==> src/rtl/alu_system_pkg.sv <==
// Shared encodings for the ALUSystem control sequencer: opcodes, state codes, ALU/mux/funsel codes.
// Also holds the control bundle struct and small helpers.
package alu_system_pkg;

    typedef enum logic [2:0] {
        ST_FETCH_L = 3'd0,
        ST_FETCH_H = 3'd1,
        ST_EXEC0   = 3'd2,
        ST_EXEC1   = 3'd3,
        ST_HALT    = 3'd4
    } state_t;

    localparam logic [3:0] OP_LDI = 4'h0;
    localparam logic [3:0] OP_LD  = 4'h1;
    localparam logic [3:0] OP_ST  = 4'h2;
    localparam logic [3:0] OP_ADD = 4'h3;
    localparam logic [3:0] OP_SUB = 4'h4;
    localparam logic [3:0] OP_AND = 4'h5;
    localparam logic [3:0] OP_OR  = 4'h6;
    localparam logic [3:0] OP_XOR = 4'h7;
    localparam logic [3:0] OP_MOV = 4'h8;
    localparam logic [3:0] OP_JMP = 4'h9;
    localparam logic [3:0] OP_BZ  = 4'hA;
    localparam logic [3:0] OP_INC = 4'hB;
    localparam logic [3:0] OP_DEC = 4'hC;
    localparam logic [3:0] OP_BNZ = 4'hD;
    localparam logic [3:0] OP_NOP = 4'hE;
    localparam logic [3:0] OP_HLT = 4'hF;

    localparam logic [3:0] ALU_PASS_A = 4'b0000;
    localparam logic [3:0] ALU_MOV    = 4'b0001;
    localparam logic [3:0] ALU_ADD    = 4'b0100;
    localparam logic [3:0] ALU_SUB    = 4'b0101;
    localparam logic [3:0] ALU_AND    = 4'b0111;
    localparam logic [3:0] ALU_OR     = 4'b1000;
    localparam logic [3:0] ALU_XOR    = 4'b1010;

    localparam logic [1:0] FUN_CLR  = 2'b00;
    localparam logic [1:0] FUN_LOAD = 2'b01;
    localparam logic [1:0] FUN_DEC  = 2'b10;
    localparam logic [1:0] FUN_INC  = 2'b11;

    localparam logic [1:0] MUX_ALU = 2'b00;
    localparam logic [1:0] MUX_MEM = 2'b01;
    localparam logic [1:0] MUX_IMM = 2'b10;

    localparam logic [1:0] ARF_SEL_AR = 2'b00;
    localparam logic [1:0] ARF_SEL_PC = 2'b11;

    localparam logic [3:0] EN_NONE   = 4'b0000;
    localparam logic [3:0] EN_ALL    = 4'b1111;
    localparam logic [3:0] ARF_EN_AR = 4'b1000;
    localparam logic [3:0] ARF_EN_PC = 4'b0001;

    typedef struct packed {
        logic [1:0] arf_outa_sel;
        logic [1:0] arf_outb_sel;
        logic [1:0] arf_fun_sel;
        logic [3:0] arf_rsel;
        logic [1:0] rf_fun_sel;
        logic [3:0] rf_rsel;
        logic [3:0] rf_tsel;
        logic [2:0] rf_outa_sel;
        logic [2:0] rf_outb_sel;
        logic [3:0] alu_fun_sel;
        logic       mem_wr;
        logic       mem_cs;
        logic       ir_enable;
        logic       ir_lh;
        logic [1:0] ir_fun_sel;
        logic [1:0] mux_a_sel;
        logic [1:0] mux_b_sel;
        logic       mux_c_sel;
    } ctrl_t;

    function automatic ctrl_t ctrl_idle();
        ctrl_t c;
        c        = '0;
        c.mem_cs = 1'b1;
        return c;
    endfunction

    function automatic logic [3:0] rf_onehot(input logic [1:0] r);
        return 4'b1000 >> r;
    endfunction

    function automatic logic [2:0] rf_read_sel(input logic [1:0] r);
        return {1'b1, r};
    endfunction

    function automatic logic [3:0] alu_code(input logic [3:0] op);
        logic [3:0] f;
        case (op)
            OP_ADD:  f = ALU_ADD;
            OP_SUB:  f = ALU_SUB;
            OP_AND:  f = ALU_AND;
            OP_OR:   f = ALU_OR;
            OP_XOR:  f = ALU_XOR;
            default: f = ALU_MOV;
        endcase
        return f;
    endfunction

endpackage

==> src/rtl/alu_system_ctrl_if.sv <==
// Control/status bundle between the sequencer (master) and ALUSystem (slave).
interface alu_system_ctrl_if;
    logic [15:0] IROut;
    logic [3:0]  ALUOutFlag;
    logic [1:0]  ARF_OutASel;
    logic [1:0]  ARF_OutBSel;
    logic [1:0]  ARF_FunSel;
    logic [1:0]  RF_FunSel;
    logic [1:0]  IR_Funsel;
    logic [3:0]  ARF_RSel;
    logic [3:0]  RF_RSel;
    logic [3:0]  RF_TSel;
    logic [2:0]  RF_OutASel;
    logic [2:0]  RF_OutBSel;
    logic [3:0]  ALU_FunSel;
    logic        Mem_WR;
    logic        Mem_CS;
    logic        IR_Enable;
    logic        IR_LH;
    logic [1:0]  MuxASel;
    logic [1:0]  MuxBSel;
    logic        MuxCSel;
    logic [3:0]  Flags;
    logic [2:0]  State;
    logic        Halted;

    modport master (
        input  IROut, ALUOutFlag,
        output ARF_OutASel, ARF_OutBSel, ARF_FunSel, RF_FunSel, IR_Funsel,
               ARF_RSel, RF_RSel, RF_TSel, RF_OutASel, RF_OutBSel, ALU_FunSel,
               Mem_WR, Mem_CS, IR_Enable, IR_LH, MuxASel, MuxBSel, MuxCSel,
               Flags, State, Halted
    );

    modport slave (
        output IROut, ALUOutFlag,
        input  ARF_OutASel, ARF_OutBSel, ARF_FunSel, RF_FunSel, IR_Funsel,
               ARF_RSel, RF_RSel, RF_TSel, RF_OutASel, RF_OutBSel, ALU_FunSel,
               Mem_WR, Mem_CS, IR_Enable, IR_LH, MuxASel, MuxBSel, MuxCSel,
               Flags, State, Halted
    );
endinterface

==> src/rtl/ctrl_decode.sv <==
// Combinational decode of (state, opcode/regs, Z flag) into the control bundle and next state.
// Zero latency; no backpressure, every state advances unconditionally except HALT.
module ctrl_decode
    import alu_system_pkg::*;
#(
    parameter bit HALT_EN = 1'b1
) (
    input  state_t     i_state,
    input  logic [7:0] i_ir_hi,
    input  logic       i_flag_z,
    output ctrl_t      o_ctrl,
    output state_t     o_next_state,
    output logic       o_flag_we
);

    logic [3:0] w_op;
    logic [1:0] w_rd;
    logic [1:0] w_rs;
    logic       w_jump;

    assign w_op = i_ir_hi[7:4];
    assign w_rd = i_ir_hi[3:2];
    assign w_rs = i_ir_hi[1:0];

    always_comb begin
        o_ctrl       = ctrl_idle();
        o_next_state = ST_FETCH_L;
        o_flag_we    = 1'b0;
        w_jump       = 1'b0;
        case (i_state)
            ST_FETCH_L, ST_FETCH_H: begin
                o_ctrl.arf_outb_sel = ARF_SEL_PC;
                o_ctrl.mem_cs       = 1'b0;
                o_ctrl.ir_enable    = 1'b1;
                o_ctrl.ir_fun_sel   = FUN_LOAD;
                o_ctrl.ir_lh        = (i_state == ST_FETCH_H);
                o_ctrl.arf_rsel     = ARF_EN_PC;
                o_ctrl.arf_fun_sel  = FUN_INC;
                o_next_state        = (i_state == ST_FETCH_H) ? ST_EXEC0 : ST_FETCH_H;
            end
            ST_EXEC0: begin
                case (w_op)
                    OP_LDI: begin
                        o_ctrl.mux_a_sel  = MUX_IMM;
                        o_ctrl.rf_fun_sel = FUN_LOAD;
                        o_ctrl.rf_rsel    = rf_onehot(w_rd);
                    end
                    OP_LD, OP_ST: begin
                        o_ctrl.mux_b_sel   = MUX_IMM;
                        o_ctrl.arf_fun_sel = FUN_LOAD;
                        o_ctrl.arf_rsel    = ARF_EN_AR;
                        o_next_state       = ST_EXEC1;
                    end
                    OP_ADD, OP_SUB, OP_AND, OP_OR, OP_XOR, OP_MOV: begin
                        o_ctrl.rf_outa_sel = rf_read_sel(w_rd);
                        o_ctrl.rf_outb_sel = rf_read_sel(w_rs);
                        o_ctrl.mux_c_sel   = 1'b0;
                        o_ctrl.alu_fun_sel = alu_code(w_op);
                        o_ctrl.mux_a_sel   = MUX_ALU;
                        o_ctrl.rf_fun_sel  = FUN_LOAD;
                        o_ctrl.rf_rsel     = rf_onehot(w_rd);
                        o_flag_we          = 1'b1;
                    end
                    OP_JMP: w_jump = 1'b1;
                    OP_BZ:  w_jump = i_flag_z;
                    OP_BNZ: w_jump = ~i_flag_z;
                    OP_INC, OP_DEC: begin
                        o_ctrl.rf_fun_sel = (w_op == OP_INC) ? FUN_INC : FUN_DEC;
                        o_ctrl.rf_rsel    = rf_onehot(w_rd);
                    end
                    OP_HLT: begin
                        if (HALT_EN) o_next_state = ST_HALT;
                    end
                    default: ;
                endcase
                // Jump target loads PC after the FETCH_H increment, so it wins.
                if (w_jump) begin
                    o_ctrl.mux_b_sel   = MUX_IMM;
                    o_ctrl.arf_fun_sel = FUN_LOAD;
                    o_ctrl.arf_rsel    = ARF_EN_PC;
                end
            end
            ST_EXEC1: begin
                o_ctrl.arf_outb_sel = ARF_SEL_AR;
                o_ctrl.mem_cs       = 1'b0;
                if (w_op == OP_LD) begin
                    o_ctrl.mux_a_sel  = MUX_MEM;
                    o_ctrl.rf_fun_sel = FUN_LOAD;
                    o_ctrl.rf_rsel    = rf_onehot(w_rd);
                end else begin
                    o_ctrl.rf_outa_sel = rf_read_sel(w_rd);
                    o_ctrl.mux_c_sel   = 1'b0;
                    o_ctrl.alu_fun_sel = ALU_PASS_A;
                    o_ctrl.mem_wr      = 1'b1;
                end
            end
            ST_HALT: o_next_state = ST_HALT;
            default: ;
        endcase
    end

endmodule

==> src/rtl/alu_system_ctrl.sv <==
// Fetch/decode/execute sequencer for ALUSystem: 3-cycle ops, 4-cycle LD/ST, latched ALU flags.
// No backpressure; synchronous Reset overrides all outputs with clear commands.
module alu_system_ctrl
    import alu_system_pkg::*;
#(
    parameter bit HALT_EN = 1'b1
) (
    input  logic               Clock,
    input  logic               Reset,
    alu_system_ctrl_if.master  bus
);

    state_t     r_state;
    logic [3:0] r_flags;
    ctrl_t      w_dec;
    ctrl_t      w_ctrl;
    state_t     w_next_state;
    logic       w_flag_we;

    ctrl_decode #(.HALT_EN(HALT_EN)) u_decode (
        .i_state      (r_state),
        .i_ir_hi      (bus.IROut[15:8]),
        .i_flag_z     (r_flags[3]),
        .o_ctrl       (w_dec),
        .o_next_state (w_next_state),
        .o_flag_we    (w_flag_we)
    );

    always_ff @(posedge Clock) begin
        if (Reset) begin
            r_state <= ST_FETCH_L;
            r_flags <= 4'b0000;
        end else begin
            r_state <= w_next_state;
            if (w_flag_we) r_flags <= bus.ALUOutFlag;
        end
    end

    // Reset drives clear commands and suppresses any in-flight load or memory write.
    always_comb begin
        w_ctrl = w_dec;
        if (Reset) begin
            w_ctrl           = ctrl_idle();
            w_ctrl.arf_rsel  = EN_ALL;
            w_ctrl.rf_rsel   = EN_ALL;
            w_ctrl.rf_tsel   = EN_ALL;
            w_ctrl.ir_enable = 1'b1;
        end
    end

    assign bus.ARF_OutASel = w_ctrl.arf_outa_sel;
    assign bus.ARF_OutBSel = w_ctrl.arf_outb_sel;
    assign bus.ARF_FunSel  = w_ctrl.arf_fun_sel;
    assign bus.ARF_RSel    = w_ctrl.arf_rsel;
    assign bus.RF_FunSel   = w_ctrl.rf_fun_sel;
    assign bus.RF_RSel     = w_ctrl.rf_rsel;
    assign bus.RF_TSel     = w_ctrl.rf_tsel;
    assign bus.RF_OutASel  = w_ctrl.rf_outa_sel;
    assign bus.RF_OutBSel  = w_ctrl.rf_outb_sel;
    assign bus.ALU_FunSel  = w_ctrl.alu_fun_sel;
    assign bus.Mem_WR      = w_ctrl.mem_wr;
    assign bus.Mem_CS      = w_ctrl.mem_cs;
    assign bus.IR_Enable   = w_ctrl.ir_enable;
    assign bus.IR_LH       = w_ctrl.ir_lh;
    assign bus.IR_Funsel   = w_ctrl.ir_fun_sel;
    assign bus.MuxASel     = w_ctrl.mux_a_sel;
    assign bus.MuxBSel     = w_ctrl.mux_b_sel;
    assign bus.MuxCSel     = w_ctrl.mux_c_sel;
    assign bus.Flags       = r_flags;
    assign bus.State       = r_state;
    assign bus.Halted      = (r_state == ST_HALT) && !Reset;

endmodule

==> src/flat_wrapper.sv <==
// flat-port wrapper written by rule: the top's interface ports become plain ports
module alu_system_ctrl_flat import alu_system_pkg::*;
#(
    parameter bit HALT_EN = 1'b1
)
  (Clock, Reset, bus_IROut, bus_ALUOutFlag, bus_ARF_OutASel, bus_ARF_OutBSel, bus_ARF_FunSel, bus_RF_FunSel, bus_IR_Funsel, bus_ARF_RSel, bus_RF_RSel, bus_RF_TSel, bus_RF_OutASel, bus_RF_OutBSel, bus_ALU_FunSel, bus_Mem_WR, bus_Mem_CS, bus_IR_Enable, bus_IR_LH, bus_MuxASel, bus_MuxBSel, bus_MuxCSel, bus_Flags, bus_State, bus_Halted);
  alu_system_ctrl_if bus_i ();
  input  logic Clock;
  input  logic Reset;
  input wire logic [$bits(bus_i.IROut)-1:0] bus_IROut;
  input wire logic [$bits(bus_i.ALUOutFlag)-1:0] bus_ALUOutFlag;
  output wire logic [$bits(bus_i.ARF_OutASel)-1:0] bus_ARF_OutASel;
  output wire logic [$bits(bus_i.ARF_OutBSel)-1:0] bus_ARF_OutBSel;
  output wire logic [$bits(bus_i.ARF_FunSel)-1:0] bus_ARF_FunSel;
  output wire logic [$bits(bus_i.RF_FunSel)-1:0] bus_RF_FunSel;
  output wire logic [$bits(bus_i.IR_Funsel)-1:0] bus_IR_Funsel;
  output wire logic [$bits(bus_i.ARF_RSel)-1:0] bus_ARF_RSel;
  output wire logic [$bits(bus_i.RF_RSel)-1:0] bus_RF_RSel;
  output wire logic [$bits(bus_i.RF_TSel)-1:0] bus_RF_TSel;
  output wire logic [$bits(bus_i.RF_OutASel)-1:0] bus_RF_OutASel;
  output wire logic [$bits(bus_i.RF_OutBSel)-1:0] bus_RF_OutBSel;
  output wire logic [$bits(bus_i.ALU_FunSel)-1:0] bus_ALU_FunSel;
  output wire logic [$bits(bus_i.Mem_WR)-1:0] bus_Mem_WR;
  output wire logic [$bits(bus_i.Mem_CS)-1:0] bus_Mem_CS;
  output wire logic [$bits(bus_i.IR_Enable)-1:0] bus_IR_Enable;
  output wire logic [$bits(bus_i.IR_LH)-1:0] bus_IR_LH;
  output wire logic [$bits(bus_i.MuxASel)-1:0] bus_MuxASel;
  output wire logic [$bits(bus_i.MuxBSel)-1:0] bus_MuxBSel;
  output wire logic [$bits(bus_i.MuxCSel)-1:0] bus_MuxCSel;
  output wire logic [$bits(bus_i.Flags)-1:0] bus_Flags;
  output wire logic [$bits(bus_i.State)-1:0] bus_State;
  output wire logic [$bits(bus_i.Halted)-1:0] bus_Halted;
  assign bus_i.IROut = bus_IROut;
  assign bus_i.ALUOutFlag = bus_ALUOutFlag;
  assign bus_ARF_OutASel = bus_i.ARF_OutASel;
  assign bus_ARF_OutBSel = bus_i.ARF_OutBSel;
  assign bus_ARF_FunSel = bus_i.ARF_FunSel;
  assign bus_RF_FunSel = bus_i.RF_FunSel;
  assign bus_IR_Funsel = bus_i.IR_Funsel;
  assign bus_ARF_RSel = bus_i.ARF_RSel;
  assign bus_RF_RSel = bus_i.RF_RSel;
  assign bus_RF_TSel = bus_i.RF_TSel;
  assign bus_RF_OutASel = bus_i.RF_OutASel;
  assign bus_RF_OutBSel = bus_i.RF_OutBSel;
  assign bus_ALU_FunSel = bus_i.ALU_FunSel;
  assign bus_Mem_WR = bus_i.Mem_WR;
  assign bus_Mem_CS = bus_i.Mem_CS;
  assign bus_IR_Enable = bus_i.IR_Enable;
  assign bus_IR_LH = bus_i.IR_LH;
  assign bus_MuxASel = bus_i.MuxASel;
  assign bus_MuxBSel = bus_i.MuxBSel;
  assign bus_MuxCSel = bus_i.MuxCSel;
  assign bus_Flags = bus_i.Flags;
  assign bus_State = bus_i.State;
  assign bus_Halted = bus_i.Halted;
  alu_system_ctrl #(.HALT_EN(HALT_EN)) u_core (.Clock(Clock), .Reset(Reset), .bus(bus_i));
endmodule
==> config.mk <==
export PLATFORM = asap7
export DESIGN_NAME = alu_system_ctrl_flat
export DESIGN_NICKNAME = d
export VERILOG_FILES = /design/src/rtl/alu_system_pkg.sv /design/src/rtl/alu_system_ctrl_if.sv /design/src/rtl/ctrl_decode.sv /design/src/rtl/alu_system_ctrl.sv /design/src/flat_wrapper.sv
export SDC_FILE = /design/constraint.sdc
export NUM_CORES = 1
export LEC_CHECK = 0
export ABC_AREA = 1
export BUFFER_PORTS_ARGS = -buffer_cell BUFx2_ASAP7_75t_R
export CAP_MARGIN = 5
export CORE_MARGIN = 1
export CORE_UTILIZATION = 40
export CORNER = WC
export CTS_CLUSTER_SIZE = 20
export DETAILED_ROUTE_END_ITERATION = 16
export GPL_ROUTABILITY_DRIVEN = 0
export PLACE_DENSITY = 0.78
export SYNTH_ARGS = -nofsm -noshare
export SYNTH_HDL_FRONTEND = slang
export SYNTH_SLANG_ARGS = --single-unit
==> constraint.sdc <==
# times in ps, capacitances in fF
create_clock -name Clock -period 310 [get_ports Clock]
set_input_delay 0 -clock Clock [delete_from_list [all_inputs] [get_ports Clock]]
set_output_delay 0 -clock Clock [all_outputs]
set_load 2 [all_outputs]
---- After elaboration in Yosys (flattened, before gate mapping) ----
Cells that the tools add are included.
operators by class
  equal/unequal tests ..................... 18
  shift operators ......................... 1
  multiplexer cells ....................... 32
  bitwise operators ....................... 1
  reductions and logical operators ........ 10
operators by type and width
  kind                                               number
  2-to-1 mux 39 bit                                  1
  one-hot mux 6 bit (2 select lines)                 3
  == test 4 bit (second input constant)              7
  one-hot mux 4 bit (5 select lines)                 1
  == test 4 x 3 -> 1 bit (second input constant)     4
  2-to-1 mux 5 bit                                   3
  2-to-1 mux 2 bit                                   6
  one-hot mux 3 bit (2 select lines)                 2
  2-to-1 mux 10 bit                                  1
  one-hot mux 3 bit (3 select lines)                 1
  == test 4 x 2 -> 1 bit (second input constant)     2
  2-to-1 mux 1 bit                                   8
  one-hot mux 4 bit (2 select lines)                 1
  OR reduction 7 bit                                 1
  == test 3 x 2 -> 1 bit (second input constant)     2
  2-to-1 mux 3 bit                                   2
  OR reduction 2 bit                                 3
  OR reduction 6 bit                                 1
  == test 4 x 1 -> 1 bit (second input constant)     1
  zero test 4 bit                                    1
  2-to-1 mux 4 bit                                   1
  one-hot mux 2 bit (2 select lines)                 1
  right shift 4 x 2 -> 4 bit (first input constant)  1
  == test 3 x 1 -> 1 bit (second input constant)     1
  other kinds (7)                                    7
word-level totals
  bits in registers ....................... 7
  bits of input ports ..................... 22
  output and inout port bits .............. 49
  logic and storage cells ................. 64

---- Depth between registers and ports, before layout ----
Gate-level depths: netlist (run 1).
  word-level depth ........................ 6
  depth in mapped cells ................... 8
  mapped depth without buffers ............ 7

---- By module ----
Synthesis (run 1) repeated with hierarchy kept, for this count alone.
unflattened totals
  cell total of the unflattened synthesis .. 176
  area, all modules ....................... 17.642 um^2
by module, submodules not included
  module           instances  cells an instance  area each (um^2)  sequential area each (um^2)
  alu_system_ctrl  1          79                 9.083             2.041
  ctrl_decode      1          97                 8.558             0.000

---- Worst setup path after synthesis (run 1) ----
OpenSTA, ideal clock, no wires.
  path kind ............................... flip-flop to flip-flop
  from .................................... register u_core.r_state[2] (netlist: u_core.bus.State[2])
  to ...................................... register u_core.r_state[0] (netlist: u_core.bus.State[0])
  arrival time ............................ 291.5 ps
  data required time ...................... 280.1 ps
  setup slack ............................. -11.4 ps
  cell stages (with the launch flop) ...... 7
  cell sequence ........................... DFFHQNx1 > INVx4 > NOR2x2 > AND3x1 > BUFx6f > NOR3x1 > AOI21x1
on the way
  cells in the longest elaborated chain, start to end .. 3
  elaborated cells between the ends (all ways) .. 7
  classes of those cells .................. eq/ne (3); mux (2); reduce/logical (2)
ends and longest elaborated chain
  what                                                       line                                  source
  from (decl)                                                alu_system_ctrl.sv:13                 state_t r_state;
  from (signal assigned)                                     alu_system_ctrl.sv:34                 r_state <= w_next_state;
  == test 3 x 1 -> 1 bit or zero test 3 bit (tied branches)  ctrl_decode.sv:30, ctrl_decode.sv:39
  2-to-1 mux 2 bit or OR reduction 2 bit (tied branches)     ctrl_decode.sv:39, ctrl_decode.sv:30
  one-hot mux 3 bit (3 select lines) *                       ctrl_decode.sv:30                     case (i_state)
Mark *: on every way between the ends. The rest lies on a longest branch, timed or not.
A chain may end at the register's enable or synchronous reset.

---- Worst setup path after layout (run 1) ----
  from .................................... register u_core.r_state[2] (netlist: u_core.bus.State[2])
  to ...................................... output bus_RF_RSel[2]
on the way
  cells in the longest elaborated chain, start to end .. 3
  elaborated cells between the ends (all ways) .. 4
  classes of those cells .................. eq/ne (2); mux (2)
ends and longest elaborated chain
  what                                              line                   source
  == test 3 x 2 -> 1 bit, on equally long branches  -
  one-hot mux 6 bit (2 select lines) *              ctrl_decode.sv:30
  2-to-1 mux 39 bit *                               alu_system_ctrl.sv:42  if (Reset) begin
  to (decl)                                         flat_wrapper.sv:18     output wire logic [$bits(bus_i.RF_RSel)-1:0] bus_RF_RSel;
Marks and branches as above.

==> Flow_metrics.wiki, run 1 <==
{| class="wikitable"
! Metric !! Value
|-
| Multi-input combinational cell area || 9.40 um^2
|-
| Category of the most critical setup path || flip-flop to output pin
|-
| Dpl hpwl || 295 um
|-
| Violated checks || negative setup slack
|-
| Static leakage power || 359 nW
|-
| Highest net fanout along the worst path || 4
|-
| Growth of design area from synthesis to finish || 51.8%
|-
| H-tree levels || 1
|-
| Actual transition at the worst max-transition pin || 121 ps
|-
| Sum Neg Setup Slack || -1386 ps
|-
| Total Die Area || 64.1 um^2
|-
| Number of buffers created by CTS || 3
|-
| Num ports || 71
|-
| CTS clock-pin slew for the worst setup and hold paths || 25 ps
|-
| Insertion delay to the later sink of the worst-skew pair || 55 ps
|-
| Layout Skew || 3.91 ps
|-
| Mapped Cells || 134
|-
| Area of the core || 33.7 um^2
|-
| Number of max-slew violations in the final report || 0
|-
| Max capacitance violation total || 0
|-
| Power per standard cell area || 7290 nW/um^2
|-
| # DRC || 0
|-
| DRT iter0 DRCs || 11
|-
| Initial Utilization || 42.9%
|-
| Syn. warnings || 1
|-
| Total gr overflow || 0
|-
| Power consumption || 160 uW
|-
| Clock root cell || BUFx2_ASAP7_75t_R
|-
| Number of antenna repair diodes || 0
|-
| Max Root-Sink Buffers || 2
|-
| Capturing element type of the critical path || output pin
|-
| Startpoint type of the worst setup path || flip-flop
|-
| Vias in the first global route || 1,411
|-
| Post-route cell area || 21.9 um^2
|-
| Total detailed-routing wirelength || 350 um
|-
| Count of nets after finishing || 228
|-
| Placed standard-cell area || 19.3 um^2
|-
| Row count || 21
|-
| Crit path required time || 310 ps
|-
| Fill count || 187
|-
| Post-Syn Area per Cell || 0.108 um^2
|-
| Worst hold path type || input port to flip-flop
|-
| Wire length of the first global-routing pass || 612 um
|-
| Worst Setup Slack post-DPL || -23.4 ps
|-
| Post-Syn Area || 14.4 um^2
|-
| Data arrival at the endpoint of the critical path || 370 ps
|-
| Largest net degree at the start of global routing || 13
|-
| Post-synthesis cell type count || 26
|-
| Peak ir drop on the vdd network || 2.69 mV
|-
| Share of the yosys chip area belonging to registers || 14.1%
|-
| Clock tree from TritonCTS || built
|-
| Floorplan die width || 8.01 um
|-
| Die outline height || 8.01 um
|-
| Routed length per instance || 1.42 um
|-
| Input/output buffers || 57
|-
| Final critical-path share of the clock period || 119%
|-
| Synth Register Bits || 7
|-
| Via Count || 1,360
|-
| Sequential cell area || 2.04 um^2
|-
| Overall track demand over capacity in global routing || 7.16%
|-
| Most frequent standard cell in the layout excluding fill and tap cells || BUFx2_ASAP7_75t_R
|-
| Crit path setup slack, layout || -59.9 ps
|-
| First-pass detailed-route iteration total || 2
|-
| Commonest non-fill, non-tap cells in the layout || BUFx2_ASAP7_75t_R (54), BUFx3_ASAP7_75t_R (20), BUFx6f_ASAP7_75t_R (14)
|-
| Unrepaired setup endpoints after global routing || yes
|-
| F_max || 2700 MHz
|-
| Sink Count || 7
|-
| Share of post-route cells with drive strength above 1 || 59.5%
|-
| Final hold vios || 0
|-
| Slew margin rel. || 62.2%
|-
| Final-report setup violation count || 35
|-
| Number of antenna-violating nets in the routed design || 0
|-
| Vias/cell || 5.51
|-
| Minimum clock period || 370 ps
|-
| Outcome || finished with violations
|}
## power by group
group	switching [mW]	internal, mW
Clock	0.00784	0.0101
Combinational	0.0544	0.0539
Sequential	0.00428	0.0289
## cells by family (layout without fill, tap and decap cells)
group | after synthesis | count (layout) | share of synthesized area, %
AND/OR/NAND/NOR | 56 | 56 | 40.9
buffers and inverters | 41 | 108 | 22.6
AO/OA/AOI/OAI | 29 | 29 | 22.0
flip-flops | 7 | 7 | 14.1
other | 1 | 5 | 0.303
## repair_timing
item / in CTS / in global routing
endpoints found under the hold margin: 4 / 0
resized for setup: 34 / 18
gates cloned: 0 / 0
pin swaps: 6 / 2
endpoints found under the setup margin: 36 / 37
hold buffers: 4 / 0
setup buffers: 6 / 4
## critical path, cell delays in order, from the launching register on
cell	delay, ps
DFFHQNx1_ASAP7_75t_R	98
BUFx3_ASAP7_75t_R	46
NAND2x2_ASAP7_75t_R	22
NOR2x2_ASAP7_75t_R	23
BUFx6f_ASAP7_75t_R	30
AOI21x1_ASAP7_75t_R	38
OAI21x1_ASAP7_75t_R	23
BUFx3_ASAP7_75t_R	33
## area by class of cell
class / count / share of cell area, %
repair buffers: 85 / 34.5
multi-input cells: 85 / 42.9
well taps: 42 / 5.59
clock buffers: 4 / 1.33
flip-flops and latches: 7 / 9.31
tie cells: 5 / 0.998
inverters: 19 / 5.39
## metal layers
layer / GRT usage (%) / vias to the layer above / routed length (um)
M1: - / 550 / -
M2: 12.2 / 681 / 112
M3: 15.5 / 96 / 174
M4: 4.65 / 33 / 45
M5: 2.57 / 0 / 18
M6: 0 / 0 / 0
M7: 0 / - / 0
## sequential cells by signal, summed over array words and instances (netlist names)
name              cells
u_core.bus.Flags      4
u_core.bus.State      3
## through the flow
stage / instances / hold slack (ps) / utilization (%)
CTS: 244 / 5.25 / 63.0
finish: 247 / 6.68 / 65.1
floorplan: 138 / 17.1 / -
global route: 247 / 2.37 / 65.1
global placement: 230 / 42.6 / 57.2
detailed placement: 230 / 43.3 / 57.2
## synthesized netlist by cell type
| library cell | instances | area, um^2 |
|---|---|---|
| NOR2x1_ASAP7_75t_R | 11 | 0.962 |
| BUFx6f_ASAP7_75t_R | 4 | 0.583 |
| NAND3x1_ASAP7_75t_R | 1 | 0.160 |
| INVx5_ASAP7_75t_R | 3 | 0.306 |
| AND3x1_ASAP7_75t_R | 11 | 0.962 |
| BUFx12f_ASAP7_75t_R | 1 | 0.262 |
| INVx1_ASAP7_75t_R | 10 | 0.437 |
| OR3x1_ASAP7_75t_R | 11 | 0.962 |
| BUFx3_ASAP7_75t_R | 2 | 0.175 |
| INVx2_ASAP7_75t_R | 4 | 0.233 |
| DFFHQNx1_ASAP7_75t_R | 7 | 2.04 |
| AOI21x1_ASAP7_75t_R | 11 | 1.28 |
| OAI21x1_ASAP7_75t_R | 8 | 0.933 |
| OR2x6_ASAP7_75t_R | 1 | 0.175 |
| NAND2x1_ASAP7_75t_R | 6 | 0.525 |
| OA21x2_ASAP7_75t_R | 6 | 0.612 |
| AND3x4_ASAP7_75t_R | 1 | 0.204 |
| INVx4_ASAP7_75t_R | 2 | 0.175 |
| AO21x1_ASAP7_75t_R | 4 | 0.350 |
| TIELOx1_ASAP7_75t_R | 1 | 0.0437 |
| AND2x2_ASAP7_75t_R | 2 | 0.175 |
| BUFx2_ASAP7_75t_R | 15 | 1.09 |
| NOR3x1_ASAP7_75t_R | 2 | 0.321 |
| AND2x4_ASAP7_75t_R | 1 | 0.146 |
| NOR2x2_ASAP7_75t_R | 3 | 0.437 |
| NAND2x2_ASAP7_75t_R | 6 | 0.875 |
## final timing paths
kind | from | to | cells past startpoint | slack, ps
worst max-delay path | u_core.bus.State[2] | bus_RF_RSel[2] | 7 | -60
worst min-delay path | bus_ALUOutFlag[3] | u_core.bus.Flags[3] | 3 | 7
worst max register to register | u_core.bus.State[2] | u_core.bus.Flags[1] | 7 | -28
worst min register to register | u_core.bus.Flags[3] | u_core.bus.Flags[3] | 2 | 102
(Power assumes the default switching activity.)
==> run 2: changes to the inputs <==
SKIP_CTS_REPAIR_TIMING = 1   (was default)
==> run 2 against run 1 <==
Net effect: clock-buffer cell count unchanged; largest cell class unchanged; the run still ends with negative setup slack unresolved; non-clock buffer count decreased by 4; sequential cell count unchanged; routed wire length increased by 0.29%; sequential power about the same; global-route usage decreased by 0.51 points; cell count decreased by 1.6%; worst hold slack improved by 0.063 ps; core utilization decreased by 1.4 points; register-to-register slack got worse by 2 ps; first-iteration DRC count increased by 9.1%; total power decreased by 1.0%.
==> Flow_metrics.wiki, run 2 (synthesis gave the netlist of run 1 again) <==
{| class="wikitable"
! Metric !! Value
|-
| Outcome || finished with violations
|-
| Violated checks || negative setup slack
|-
| Actual transition at the worst max-transition pin || 120 ps
|-
| CTS clock-pin slew for the worst setup and hold paths || 25 ps
|-
| Initial Utilization || 42.9%
|-
| Max Root-Sink Buffers || 2
|-
| Floorplan die width || 8.01 um
|-
| Startpoint type of the worst setup path || flip-flop
|-
| Final-report setup violation count || 32
|-
| Length of routed wiring on M2 || 115 um
|-
| Layout Skew || 4.07 ps
|-
| Via Count || 1,333
|-
| Placed standard-cell area || 19.3 um^2
|-
| Most frequent standard cell in the layout excluding fill and tap cells || BUFx2_ASAP7_75t_R
|-
| Number of max-slew violations in the final report || 0
|-
| Total length of routed M4 wires || 41 um
|-
| Number of antenna-violating nets in the routed design || 0
|-
| Fraction of the core area covered by cells at the end of the flow || 63.7%
|-
| Clock tree from TritonCTS || built
|-
| Overall track demand over capacity in global routing || 6.65%
|-
| R2r worst-path depth || 8
|-
| Area of the core || 33.7 um^2
|-
| Routed length per instance || 1.44 um
|-
| Die outline height || 8.01 um
|-
| Insertion delay to the later sink of the worst-skew pair || 55 ps
|-
| Minimum clock period || 373 ps
|-
| F_max || 2680 MHz
|-
| Final hold vios || 0
|-
| Max capacitance violation total || 0
|-
| Vias/cell || 5.49
|-
| Worst hold path type || input port to flip-flop
|-
| Clock root cell || BUFx2_ASAP7_75t_R
|-
| Row count || 21
|-
| H-tree levels || 1
|-
| Share of post-route cells with drive strength above 1 || 58.7%
|-
| Post-route cell area || 21.4 um^2
|-
| DRT iter0 DRCs || 12
|-
| Total detailed-routing wirelength || 351 um
|-
| Commonest non-fill, non-tap cells in the layout || BUFx2_ASAP7_75t_R (45), BUFx3_ASAP7_75t_R (31), NOR2x1_ASAP7_75t_R (11), OR3x1_ASAP7_75t_R (11), AOI21x1_ASAP7_75t_R (11)
|-
| Sink Count || 7
|-
| Num ports || 71
|-
| Crit path setup slack, layout || -62.6 ps
|-
| Vias in the first global route || 1,346
|-
| Peak ir drop on the vdd network || 2.69 mV
|-
| Data arrival at the endpoint of the critical path || 373 ps
|-
| Total gr overflow || 0
|-
| Total Die Area || 64.1 um^2
|-
| Category of the most critical setup path || flip-flop to output pin
|-
| Unrepaired setup endpoints after global routing || yes
|-
| Input/output buffers || 57
|-
| Dpl hpwl || 295 um
|-
| # DRC || 0
|-
| Number of antenna repair diodes || 0
|-
| Largest net degree at the start of global routing || 13
|-
| Final critical-path share of the clock period || 120%
|-
| Number of cells traversed by the worst hold path || 3
|-
| Wire length of the first global-routing pass || 571 um
|-
| Fill count || 195
|-
| Number of buffers created by CTS || 3
|-
| Growth of design area from synthesis to finish || 48.6%
|-
| Highest net fanout along the worst path || 6
|-
| First-pass detailed-route iteration total || 3
|-
| Count of nets after finishing || 224
|-
| Static leakage power || 346 nW
|-
| Capturing element type of the critical path || output pin
|-
| Crit path required time || 310 ps
|-
| Power per standard cell area || 7380 nW/um^2
|-
| M3 Routed Length || 171 um
|-
| Largest register FFs || 4
|-
| Slew margin rel. || 62.5%
|}
run 2: layout make-up:
class                      count  area [um^2]  area share (%)
sequential                     7         2.04            9.52
clock buffer                   4        0.292            1.36
inverter                      19         1.18            5.51
tie                            5        0.219            1.02
tap                           42         1.22            5.71
multi-input combinational     85         9.51            44.3
timing repair buffer          81         6.98            32.6
run 2: final timing paths:
kind | startpoint | endpoint | slack, ps
worst max-delay path | u_core.bus.State[2] | bus_RF_RSel[2] | -63
worst min-delay path | bus_ALUOutFlag[3] | u_core.bus.Flags[3] | 7
worst max register to register | u_core.bus.State[1] | u_core.bus.Flags[1] | -30
worst min register to register | u_core.bus.Flags[3] | u_core.bus.Flags[3] | 102
run 2: report_power, final:
group,internal [mW],switching [mW]
Combinational,0.0526,0.0538
Sequential,0.0289,0.00454
Clock,0.0101,0.00791
run 2: routing by layer:
metal	GRT usage [%]	vias to the layer above	part of all wire, %
M1	-	542	-
M3	13.5	88	49
M4	4.46	34	12
M7	0	-	0
M6	0	0	0
M2	12.0	669	33
M5	2.76	0	6.3
run 2: critical path, cell delays in order, from the launching register on:
cell and delay [ps]:
DFFHQNx1_ASAP7_75t_R 97, INVx4_ASAP7_75t_R 21, BUFx6f_ASAP7_75t_R 31, OR3x1_ASAP7_75t_R 48
NOR2x1_ASAP7_75t_R 29, AOI21x1_ASAP7_75t_R 35, OAI21x1_ASAP7_75t_R 24, BUFx3_ASAP7_75t_R 32
run 2: stage by stage:
step	power [mW]	setup WS [ps]	cells	TNS (ps)	hold slack, ps
6_report	0.158	-62.6	243	-1220	6.75
5_1_grt	0.165	-78.2	243	-1656	2.37
4_1_cts	0.145	-85.9	234	-1934	-20.7
3_5_place_dp	0.127	-23.4	230	-294	43.3
3_3_place_gp	0.125	-13.4	230	-156	42.6
2_1_floorplan	0.104	-2.85	138	-11.2	17.1
==> run 3: changes to the inputs <==
PLACE_DENSITY = default   (was 0.78)
PLACE_DENSITY_LB_ADDON = 0.15   (was default)
SLEW_MARGIN = 10   (was default)
==> run 3 against run 2 <==
Net effect: the run still ends with negative setup slack unresolved; sequential power rose by 2%; core utilization rose by 0.78 points; global-route usage fell by 0.31 points; clock-buffer cell count did not move; combinational power barely moved; total power fell by 0.98%; register-to-register slack improved by 5 ps; maximum frequency fell by 2.7%; critical path depth fell by 2; sequential cell count did not move; critical endpoint is now bus_RF_OutASel[2]; largest cell class unchanged.
==> Flow_metrics.wiki, run 3 (synthesis gave the netlist of run 1 again) <==
{| class="wikitable"
! Metric !! Value
|-
| Data arrival at the endpoint of the critical path || 383 ps
|-
| Largest register FFs || 4
|-
| Total detailed-routing wirelength || 333 um
|-
| Layout Skew || 3.62 ps
|-
| Number of buffers created by CTS || 3
|-
| DRT iter0 DRCs || 26
|-
| Minimum clock period || 383 ps
|-
| Floorplan die width || 8.01 um
|-
| Initial Utilization || 42.9%
|-
| Maximum single-stage delay on the critical path || 103 ps
|-
| Crit path required time || 310 ps
|-
| Clock root cell || BUFx2_ASAP7_75t_R
|-
| Number of antenna repair diodes || 0
|-
| Growth of design area from synthesis to finish || 50.4%
|-
| Highest net fanout along the worst path || 7
|-
| # DRC || 0
|-
| Count of nets after finishing || 230
|-
| Total gr overflow || 0
|-
| M3 Routed Length || 157 um
|-
| Final-report setup violation count || 35
|-
| Clock tree from TritonCTS || built
|-
| H-tree levels || 1
|-
| Number of antenna-violating nets in the routed design || 0
|-
| Num ports || 71
|-
| Peak ir drop on the vdd network || 2.80 mV
|-
| Number of standard cells in the layout, taps in and fillers out || 249
|-
| Wire length of the first global-routing pass || 547 um
|-
| Worst Min Path Start || bus_ALUOutFlag[3]
|-
| Dpl hpwl || 292 um
|-
| Largest net degree at the start of global routing || 13
|-
| Multi-input combinational cell area || 9.40 um^2
|-
| First-pass detailed-route iteration total || 2
|-
| Static leakage power || 348 nW
|-
| Sink Count || 7
|-
| Highest metal layer used by the detailed router || M5
|-
| Vias/cell || 5.22
|-
| Library cell contributing the largest single delay on the critical path || DFFHQNx1_ASAP7_75t_R
|-
| Ordered list of cells on the worst path || BUFx3, OR3x1, OR3x1, NAND2x1, BUFx3
|-
| Internal reg-to-reg setup slack || -25 ps
|-
| Outcome || finished with violations
|-
| Fill count || 200
|-
| Routed length per instance || 1.34 um
|-
| Violated checks || negative setup slack
|-
| Top delay family on crit path || simple AND/OR/NAND/NOR gates
|-
| Hold Slack || 6.91 ps
|-
| Crit path setup slack, layout || -73.0 ps
|-
| Die outline height || 8.01 um
|-
| Total Die Area || 64.1 um^2
|-
| Worst hold path type || input port to flip-flop
|-
| Startpoint of the worst register-to-register path || u_core.bus.State[2]
|-
| R2r worst-path depth || 7
|-
| Number of max-slew violations in the final report || 0
|-
| Final hold vios || 0
|-
| Category of the most critical setup path || flip-flop to output pin
|-
| Most frequent standard cell in the layout excluding fill and tap cells || BUFx2_ASAP7_75t_R
|-
| Worst path bufs/invs || 2
|-
| Unrepaired setup endpoints after global routing || yes
|-
| Share of post-route cells with drive strength above 1 || 59.9%
|-
| Final critical-path share of the clock period || 124%
|-
| Insertion delay to the later sink of the worst-skew pair || 55 ps
|-
| Commonest non-fill, non-tap cells in the layout || BUFx2_ASAP7_75t_R (60), BUFx3_ASAP7_75t_R (21), NOR2x1_ASAP7_75t_R (11), OR3x1_ASAP7_75t_R (11), AOI21x1_ASAP7_75t_R (11)
|-
| Length of routed wiring on M2 || 115 um
|-
| Actual transition at the worst max-transition pin || 118 ps
|-
| # placed instances || 235
|-
| Area of the core || 33.7 um^2
|-
| Row count || 21
|-
| Via Count || 1,301
|-
| Max capacitance violation total || 0
|-
| Overall track demand over capacity in global routing || 6.35%
|-
| Max Root-Sink Buffers || 2
|-
| Input/output buffers || 57
|-
| Power consumption || 157 uW
|-
| CTS clock-pin slew for the worst setup and hold paths || 24 ps
|-
| Number of cells traversed by the worst hold path || 3
|-
| Sequential cell area || 2.04 um^2
|-
| Slew margin rel. || 63.1%
|-
| Power per standard cell area || 7220 nW/um^2
|-
| Destination of the worst hold path || u_core.bus.Flags[3]
|-
| Vias in the first global route || 1,282
|-
| Worst Setup Slack post-DPL || -17.8 ps
|-
| End of the worst register-to-register path || u_core.bus.Flags[2]
|-
| F_max || 2610 MHz
|-
| Total length of routed M4 wires || 40 um
|-
| Capturing element type of the critical path || output pin
|-
| Startpoint type of the worst setup path || flip-flop
|}
==> run 3: routing by layer <==
| metal | global-route usage [%] | up-vias |
|---|---|---|
| M6 | 0 | 0 |
| M5 | 2.70 | 0 |
| M7 | 0 | - |
| M2 | 12.6 | 634 |
| M3 | 12.3 | 86 |
| M1 | - | 554 |
| M4 | 3.58 | 27 |
==> run 3: stage by stage <==
| step | cell area, um^2 | TNS (ps) | util [%] |
|---|---|---|---|
| 6_report | 21.7 | -1519 | 64.5 |
| 5_1_grt | 21.7 | -1963 | 64.5 |
| 3_5_place_dp | 19.5 | -222 | 58.0 |
| 4_1_cts | 19.8 | -1833 | 58.8 |
| 3_3_place_gp | 19.5 | -162 | 58.0 |
| 2_1_floorplan | 14.8 | -11.2 | - |
==> run 3: worst register-to-register path, stage by stage (launching register included) <==
cell,delay [ps]
DFFHQNx1_ASAP7_75t_R,95
BUFx3_ASAP7_75t_R,42
NAND2x2_ASAP7_75t_R,17
NOR2x2_ASAP7_75t_R,22
BUFx3_ASAP7_75t_R,31
OAI21x1_ASAP7_75t_R,42
AOI21x1_ASAP7_75t_R,29
OA21x2_ASAP7_75t_R,35
==> run 3: worst max path at each step <==
stage / startpoint / endpoint / cells after the start
finish: u_core.bus.State[1] / bus_RF_OutASel[2] / 5
detailed placement: u_core.bus.State[1] / bus_RF_OutASel[0] / 5
CTS: u_core.bus.State[1] / bus_RF_OutASel[0] / 5
global route: u_core.bus.State[1] / bus_RF_OutASel[2] / 5
global placement: u_core.bus.State[1] / bus_RF_OutASel[2] / 5
floorplan: u_core.bus.State[2] / bus_ALU_FunSel[2] / 7
==> run 3: cell type report <==
| class | instances | share of cell area [%] |
|---|---|---|
| clock buffer | 4 | 1.34 |
| inverter | 19 | 5.44 |
| multi-input combinational | 85 | 43.3 |
| sequential | 7 | 9.40 |
| tap | 42 | 5.64 |
| tie | 5 | 1.01 |
| timing repair buffer | 87 | 33.8 |
==> run 3: power by group <==
group	switching (mW)	total (mW)	internal, mW
sequential	0.00527	0.0342	0.0289
combinational	0.0528	0.105	0.0515
clock	0.00765	0.0177	0.0101
total	0.0658	0.157	0.0905
